`config.mk`:
```
export PLATFORM = asap7
export DESIGN_NAME = mul_amisha
export DESIGN_NICKNAME = d
export VERILOG_FILES = /design/src/rtl/mul_amisha_pkg.sv /design/src/rtl/mul_amisha.sv
export SDC_FILE = /design/constraint.sdc
export NUM_CORES = 1
export LEC_CHECK = 0
export ABC_AREA = 1
export BUFFER_PORTS_ARGS = -buffer_cell BUFx2_ASAP7_75t_R
export CAP_MARGIN = 20
export CORE_MARGIN = 2
export CORE_UTILIZATION = 47
export CORNER = WC
export CTS_CLUSTER_DIAMETER = 8
export DETAILED_ROUTE_END_ITERATION = 10
export PLACE_DENSITY = 0.7
export SYNTH_ARGS = -nofsm -noshare
export SYNTH_HDL_FRONTEND = slang
export SYNTH_SLANG_ARGS = --single-unit
```
`constraint.sdc`:
```
# times in ps, capacitances in fF
create_clock -name clk_amisha -period 405 [get_ports clk_amisha]
set_input_delay 81 -clock clk_amisha [delete_from_list [all_inputs] [get_ports clk_amisha]]
set_output_delay 81 -clock clk_amisha [all_outputs]
set_load 0.5 [all_outputs]
```
`src/rtl/mul_amisha_pkg.sv`:
```
// Shared definitions for the shift-and-add multiply-accumulate unit:
// FSM state encoding and the default operand width.
package mul_amisha_pkg;

    localparam int W_DEF = 8;

    typedef enum logic [1:0] {
        IDLE = 2'd0,
        OP   = 2'd1,
        DONE = 2'd2
    } state_t;

endpackage

```
`src/rtl/mul_amisha.sv`:
```
// Sequential multiply-accumulate, prod = quo * dvsr + rmd, one multiplier bit per clock.
// Optional MUL_CHK_EN adds err_amisha, flagging inputs that cannot be a valid divider result.
module mul_amisha
    import mul_amisha_pkg::*;
#(
    parameter int W = W_DEF
) (
    input  logic           clk_amisha,
    input  logic           reset_amisha,
    input  logic           start_amisha,
    input  logic [W-1:0]   quo_amisha,
    input  logic [W-1:0]   dvsr_amisha,
    input  logic [W-1:0]   rmd_amisha,
    output logic           ready_amisha,
    output logic           done_tick_amisha,
`ifdef MUL_CHK_EN
    output logic           err_amisha,
`endif
    output logic [2*W-1:0] prod_amisha
);

    localparam int NW = $clog2(W) + 1;
    localparam logic [NW-1:0] N_ONE  = NW'(1);
    localparam logic [NW-1:0] N_LOAD = NW'(W);

    state_t          state, state_next;
    logic [W-1:0]    a_reg;
    logic [2*W-1:0]  b_reg;
    logic [2*W-1:0]  p_reg;
    logic [2*W-1:0]  p_sum;
    logic [NW-1:0]   n_reg;
    logic            load;
    logic            step;
    logic            last;

    always_ff @(posedge clk_amisha or negedge reset_amisha) begin
        if (!reset_amisha) state <= IDLE;
        else               state <= state_next;
    end

    always_comb begin
        state_next       = state;
        ready_amisha     = 1'b0;
        done_tick_amisha = 1'b0;
        load             = 1'b0;
        step             = 1'b0;
        case (state)
            IDLE: begin
                ready_amisha = 1'b1;
                if (start_amisha) begin
                    load       = 1'b1;
                    state_next = OP;
                end
            end
            OP: begin
                step = 1'b1;
                if (last) state_next = DONE;
            end
            DONE: begin
                done_tick_amisha = 1'b1;
                state_next       = IDLE;
            end
            default: state_next = IDLE;
        endcase
    end

    assign last  = (n_reg == N_ONE);
    // Worst case (2^W-1)^2 + (2^W-1) still fits in 2W bits, so truncation never loses data.
    assign p_sum = a_reg[0] ? (p_reg + b_reg) : p_reg;

    always_ff @(posedge clk_amisha or negedge reset_amisha) begin
        if (!reset_amisha) begin
            a_reg <= '0;
            b_reg <= '0;
            p_reg <= '0;
            n_reg <= '0;
        end else if (load) begin
            a_reg <= quo_amisha;
            b_reg <= {{W{1'b0}}, dvsr_amisha};
            p_reg <= {{W{1'b0}}, rmd_amisha};
            n_reg <= N_LOAD;
        end else if (step) begin
            a_reg <= a_reg >> 1;
            b_reg <= b_reg << 1;
            p_reg <= p_sum;
            n_reg <= n_reg - N_ONE;
        end
    end

    assign prod_amisha = p_reg;

`ifdef MUL_CHK_EN
    // Operand-side violations are captured at start; the high-half test needs the final sum,
    // so err is written on the last OP edge and is valid alongside done_tick.
    logic chk_reg;

    always_ff @(posedge clk_amisha or negedge reset_amisha) begin
        if (!reset_amisha) begin
            chk_reg    <= 1'b0;
            err_amisha <= 1'b0;
        end else if (load) begin
            chk_reg    <= (rmd_amisha >= dvsr_amisha) || (dvsr_amisha == '0);
            err_amisha <= 1'b0;
        end else if (step && last) begin
            err_amisha <= chk_reg || (p_sum[2*W-1:W] != '0);
        end
    end
`endif

endmodule

```
==> metrics.md, run 1 <==
| Metric | Value |
|---|---|
| Outcome | finished with violations |
| Failing checks | negative setup slack |
| IO Port Bufs | 44 |
| TritonCTS clock tree | built |
| Die area | 213 µm² |
| WS Path Type | reg2reg |
| Actual slew at the worst max-slew pin | 146 ps |
| Clock Latency Late Sink | 88 ps |
| Clock transition at path regs | 68 ps |
| Final ANT Viol Nets | 0 |
| Total gr overflow | 0 |
| HPWL after DPL | 889 µm |
| Initial DRC count | 66 |
| Share of cells above drive strength 1 | 0.362 |
| Setup violators final | 8 |
| Final Instance Area | 64.5 µm² |
| Synth Instances | 402 |
| M2 layer wirelength in the final routing | 391 µm |
| FFs w/ async S/R, synth | 1.00 |
| Vias | 3842 |
| Initial Utilization | 0.488 |
| Top cell type's share of synthesized area | 0.331 |
| M4 wire len | 102 µm |
| Critical path arrival | 480 ps |
| Die Ht | 14.6 µm |
| Power per cell area | 14700 mW/mm² |
| Register area share after synthesis | 0.331 |
| Setup crit start kind | register |
| Reg2reg setup slack | -16 ps |
| Largest net degree at the start of global routing | 21 |
| Setup WS post-layout | -15.6 ps |
| Dpl cell area | 61.3 µm² |
| Final Util | 0.597 |
| Tot GR Track Use | 0.0624 |
| Placer congestion estimate | 0.560 |
| Worst Hold Class | in2async |
| Final WL | 1080 µm |
| Library cells used by synthesis | 35 |
| 1st-pass router iterations | 4 |
| First-pass GRT wire length | 1740 µm |
| Final hold vios | 0 |
| Period utilization | 1.04 |
| Worst hold slack | 0.604 ps |
| Largest area contributor in the netlist | DFFASRHQNx1 |
| Via density | 6.23 |
| CTS H-tree lvls | 2 |
| Worst Path Required | 464 ps |
| Crit end category | register |
| Worst-path maximum fanout | 4 |
| Tmin final | 421 ps |
| Top post-synthesis cells by area | DFFASRHQNx1, OAI21x1, NAND2x1 |
| RSZ-0062 raised after global routing | true |
| Clk sinks | 46 |
| Peak VDD IR | 7430 µV |
| Synth Register Bits | 46 |
| Num CTS Buffers | 5 |
| Max-cap violations | 0 |
| Yosys warns | 1 |
| Clk_skew | 10.8 ps |
| Die width | 14.6 µm |
| Number of global-route vias before repair | 3688 |
| Area Overhead vs Synth | 22.3% |
| Slew Limit Fails | 0 |
| Post-Syn Area | 52.7 µm² |
| # diodes | 0 |
| Clock root buffer | BUFx2 |
| M3 Wirelength | 551 µm |
| Leakage power | 633 nW |
| Nets | 568 |
| Max Freq | 2380 MHz |
| Max Buffers Root-to-Sink | 2 |
| Slew headroom | 0.544 |
| Syn avg cell area | 0.131 µm² |
| Site Rows | 38 |
| Area of the core | 108 µm² |
| Per-cell routed wire length | 1.76 µm |
| Detailed-route DRC error count | 0 |
| Top FF cell, synth | DFFASRHQNx1 |
| Fill cells | 605 |
| IO Pins | 45 |
[cell usage in the layout, fill, tap and decap left out]
cell / netlist / layout
AO21x1: 9 / 9
BUFx8: 0 / 2
OA21x2: 5 / 5
AOI22x1: 3 / 3
NAND3x1: 3 / 3
AND3x1: 18 / 17
BUFx3: 1 / 13
BUFx2: 20 / 99
DFFASRHQNx1: 46 / 46
OAI21x1: 33 / 33
BUFx6f: 6 / 6
AOI21x1: 25 / 25
INVx1: 64 / 58
INVx2: 4 / 10
INVx5: 0 / 1
INVx4: 0 / 1
OA211x2: 1 / 1
NAND2x2: 6 / 7
XNOR2x1: 3 / 3
AND3x4: 1 / 1
NOR3x1: 1 / 1
AO22x1: 1 / 1
AND2x2: 8 / 7
AND2x4: 1 / 2
BUFx5: 0 / 1
XNOR2x2: 9 / 9
NOR2x1: 34 / 33
AO32x1: 12 / 12
TIEHIx1: 1 / 46
OR3x1: 2 / 2
AO221x1: 14 / 14
OAI22x1: 2 / 2
AND3x2: 0 / 1
FAx1: 1 / 1
MAJx2: 1 / 1
NAND2x1: 37 / 36
NOR2x2: 8 / 9
INVx3: 2 / 1
XOR2x2: 19 / 19
[kinds of logic after synthesis]
logic type      Yosys count  share of synthesized area
simple gates            119                      0.222
compound gates          105                      0.237
buf+inv                  98                      0.108
flops                    46                      0.331
xor+xnor                 31                     0.0951
fa+ha+maj                 2                    0.00636
other cells               1                   0.000830
[cell type report]
type	count	area [µm²]	area share
clock buffer	7	0.714	0.0111
tie	46	2.01	0.0312
inverter	70	3.28	0.0509
tap	76	2.22	0.0344
multi-input combinational	257	29.7	0.461
timing repair buffer	114	8.98	0.139
clock inverter	1	0.102	0.00158
sequential	46	17.4	0.271
[repair_timing]
item | 4_1_cts | 5_1_grt
hold buffers | 0 | 0
setup buffers | 16 | 10
endpoints found under the setup margin | 13 | 17
pin swaps | 17 | 25
resized for setup | 12 | 7
[stage by stage]
step / cells / setup TNS [ps] / setup slack (ps) / total power [W]
after floorplan: 447 / -9.33 / -6.99 / 0.000756
after global placement: 584 / -1.05 / -0.528 / 0.000842
after detailed placement: 584 / -25.5 / -7.45 / 0.000851
after CTS: 607 / -80.2 / -18.2 / 0.000939
after global routing: 617 / -284 / -40.2 / 0.000990
final: 617 / -69.6 / -15.6 / 0.000948
[cell usage after synthesis, drive strengths merged, types with 2 or more instances]
cell       count
AO21           9
AND3          19
OAI22          2
XNOR2         12
AO32          12
BUF           28
OA21           5
AOI22          3
INV           70
AO221         14
OAI21         33
OR3            2
NAND2         43
XOR2          19
NAND3          3
AND2           9
NOR2          42
DFFASRHQN     46
AOI21         25
[where the power goes]
group	internal, W	switching, W
clock network	0.0000244	0.0000355
logic	0.000322	0.000354
registers	0.000166	0.0000455
[layer usage]
metal / vias to the layer above / part of all wire / track usage
M1: 1520 / - / -
M2: 2054 / 0.36 / 0.134
M3: 227 / 0.51 / 0.132
M4: 41 / 0.094 / 0.0183
M5: 0 / 0.036 / 0.0167
M6: 0 / 0 / 0
M7: - / 0 / 0
[worst max-delay path, cell delays in order, from the launching register on]
cell         delay, ps
DFFASRHQNx1        115
NOR2x2              27
FAx1                33
INVx1               27
NAND2x1             30
AOI21x1             31
AOI21x1             43
OAI21x1             24
XOR2x2              44
OAI21x1             17
[final timing paths]
| path | from | to | depth (start not counted) |
|---|---|---|---|
| max reg2reg | prod_amisha[0] | prod_amisha[10] | 9 |
| min reg2reg | a_reg[7] | a_reg[7] | 2 |
| max | prod_amisha[0] | prod_amisha[10] | 9 |
| min | reset_amisha | prod_amisha[2] | 1 |
| max in group asynchronous | reset_amisha | a_reg[4] | 2 |
| min in group clk_amisha | rmd_amisha[7] | prod_amisha[7] | 3 |
No activity file was read; power rests on OpenSTA's default activity.
==> run 2, diff against run 1 <==
--- a/config.mk
+++ b/config.mk
@@ -6,14 +6,14 @@
 export NUM_CORES = 1
 export LEC_CHECK = 0
 export ABC_AREA = 1
-export BUFFER_PORTS_ARGS = -buffer_cell BUFx2_ASAP7_75t_R
 export CAP_MARGIN = 20
 export CORE_MARGIN = 2
 export CORE_UTILIZATION = 47
 export CORNER = WC
 export CTS_CLUSTER_DIAMETER = 8
 export DETAILED_ROUTE_END_ITERATION = 10
-export PLACE_DENSITY = 0.7
+export DONT_BUFFER_PORTS = 1
+export PLACE_DENSITY = 0.67
 export SYNTH_ARGS = -nofsm -noshare
 export SYNTH_HDL_FRONTEND = slang
 export SYNTH_SLANG_ARGS = --single-unit
==> run 2 against run 1 <==
Critical endpoint unchanged. Sequential share of layout area grew 1.3 points. The flow still finishes with violations (negative setup slack). First-iteration DRC count rose by 91%. Total power is 3.1% lower. Global-route usage increased by 0.081 points. Count of clock-buffer cells in the layout is 1 lower. Clock power is 17% lower. Largest cell class unchanged. Critical path depth unchanged.
==> metrics.md, run 2 (synthesis gave the netlist of run 1 again) <==
| Metric | Value |
|---|---|
| Clock Latency Late Sink | 87 ps (about the same) |
| Outcome | finished with violations |
| Max-cap violations | 0 (unchanged) |
| Worst R2R End | prod_amisha[10] |
| M3 Wirelength | 556 µm (+0.91%) |
| Area of the core | 108 µm² (unchanged) |
| Setup WS post-layout | -14.3 ps (+1.29 ps) |
| M2 layer wirelength in the final routing | 409 µm (+4.6%) |
| Failing checks | negative setup slack |
| Reg2Reg Depth | 9 (unchanged) |
| 1st-pass router iterations | 4 (unchanged) |
| Per-cell routed wire length | 1.91 µm (+8.6%) |
| IO Port Bufs | 0 (-100%) |
| Initial Utilization | 0.488 (unchanged) |
| Via density | 6.57 (+5.6%) |
| Most frequent cells in the layout | BUFx2, INVx1, DFFASRHQNx1, TIEHIx1, NAND2x1 |
| Total gr overflow | 0 (unchanged) |
| Area Overhead vs Synth | 16.6% |
| Worst Hold Class | in2reg |
| Commonest non-fill, non-tap cell in the layout | BUFx2 |
| Worst-path maximum fanout | 4 (unchanged) |
| Reg2reg setup slack | -14 ps (about the same) |
| Detailed-route DRC error count | 0 (unchanged) |
| Worst hold slack | 9.10 ps (+8.50 ps) |
| Hold Path Depth | 2 |
| Highest routed layer | M5 |
| Setup violators final | 8 (unchanged) |
| Setup crit start kind | register |
| TritonCTS clock tree | built |
| Slew Limit Fails | 0 (unchanged) |
| Site Rows | 38 (unchanged) |
| Clk sinks | 46 (unchanged) |
| RSZ-0062 raised after global routing | true |
| Tmin final | 419 ps (-1.29 ps) |
| Worst Hold End | b_reg[4] |
| M4 wire len | 102 µm (unchanged) |
| Reg2reg start | b_reg[0] |
| Max Buffers Root-to-Sink | 2 (unchanged) |
| Slew headroom | 0.562 (+0.0177) |
| Critical path arrival | 479 ps (about the same) |
| Actual slew at the worst max-slew pin | 140 ps (-5.65 ps) |
| Period utilization | 1.04 (-0.00317) |
| Clk_skew | 9.67 ps (-1.16 ps) |
| Worst Path Required | 464 ps (about the same) |
| Peak VDD IR | 5990 µV (-19%) |
| Final WL | 1110 µm (+2.3%) |
| CTS H-tree lvls | 2 (unchanged) |
| Share of cells above drive strength 1 | 0.309 (-0.0534) |
| Tot GR Track Use | 0.0632 (+0.000807) |
| Die area | 213 µm² (unchanged) |
| Placer congestion estimate | 0.581 (+3.7%) |
| Initial DRC count | 126 (+91%) |
| Num CTS Buffers | 5 (unchanged) |
| Nets | 532 (-6.3%) |
| Clock transition at path regs | 69 ps (about the same) |
| HPWL after DPL | 873 µm (-1.8%) |
| Final Util | 0.569 (-0.0278) |
| WS Path Type | reg2reg |
| # diodes | 0 (unchanged) |
| Die width | 14.6 µm (unchanged) |
| Number of global-route vias before repair | 3475 (-5.8%) |
| Die Ht | 14.6 µm (unchanged) |
| Max Freq | 2390 MHz (+0.31%) |
| Vias | 3819 (-0.60%) |
| Crit end category | register |
| Final ANT Viol Nets | 0 (unchanged) |
| Largest net degree at the start of global routing | 47 (+120%) |
| First-pass GRT wire length | 1730 µm (-0.63%) |
| Power per cell area | 14900 mW/mm² (+1.6%) |
| Fill cells | 593 (-2.0%) |
| Clock root buffer | BUFx2 |
| Hold Path Origin | dvsr_amisha[4] |
| Leakage power | 579 nW (-8.6%) |
| IO Pins | 45 (unchanged) |
| Final hold vios | 0 (unchanged) |
## run 2: how the worst max path moves through the flow
stage	slack (ps)	startpoint	depth (start not counted)	end
floorplan	-7	b_reg[1]	9	prod_amisha[10]
global placement	-5	b_reg[0]	9	prod_amisha[10]
detailed placement	-8	b_reg[0]	9	prod_amisha[10]
CTS	-16	b_reg[0]	9	prod_amisha[10]
global route	-30	b_reg[0]	9	prod_amisha[10]
finish	-14	b_reg[0]	9	prod_amisha[10]
## run 2: metrics by stage
stage	setup slack, ps	total power [W]	cell area [µm²]	std cells	TNS [ps]
finish	-14.3	0.000918	61.5	581	-76.5
global route	-30.3	0.000961	61.5	581	-248
CTS	-16.3	0.000907	60.7	573	-63.5
detailed placement	-8.08	0.000840	58.2	543	-19.4
global placement	-4.66	0.000833	58.2	543	-9.27
floorplan	-6.99	0.000756	54.7	447	-9.33
## run 2: final cells by class
cell class / instances / area, µm² / share of cell area
Clock buffer: 6 / 0.437 / 0.00712
Clock inverter: 2 / 0.160 / 0.00261
Inverter: 70 / 3.22 / 0.0524
Multi-Input combinational cell: 257 / 29.6 / 0.482
Sequential cell: 46 / 17.4 / 0.284
Tap cell: 76 / 2.22 / 0.0361
Tie cell: 46 / 2.01 / 0.0327
Timing Repair Buffer: 78 / 6.33 / 0.103
## run 2: critical path: stages, from the launching register on
cell	delay [ps]
DFFASRHQNx1	113
NOR2x2	30
FAx1	33
INVx1	27
NAND2x1	29
AOI21x1	31
AOI21x1	43
OAI21x1	24
XOR2x2	44
OAI21x1	18
## run 2: what timing repair did
action,4_1_cts,5_1_grt
pin swaps,11,14
hold endpoints to repair,58,2
setup buffers,7,7
endpoints found under the setup margin,10,18
hold buffers,15,1
## run 2: where the power goes
group          leakage (nW)  switching, W  internal [W]
clock                  8.13     0.0000359     0.0000139
combinational           468      0.000352      0.000305
sequential              103     0.0000442      0.000166
## run 2: routing by layer
metal	track usage	up-vias
M7	0	-
M6	0	0
M5	0.0172	0
M4	0.0207	39
M3	0.130	221
M2	0.138	2110
M1	-	1449
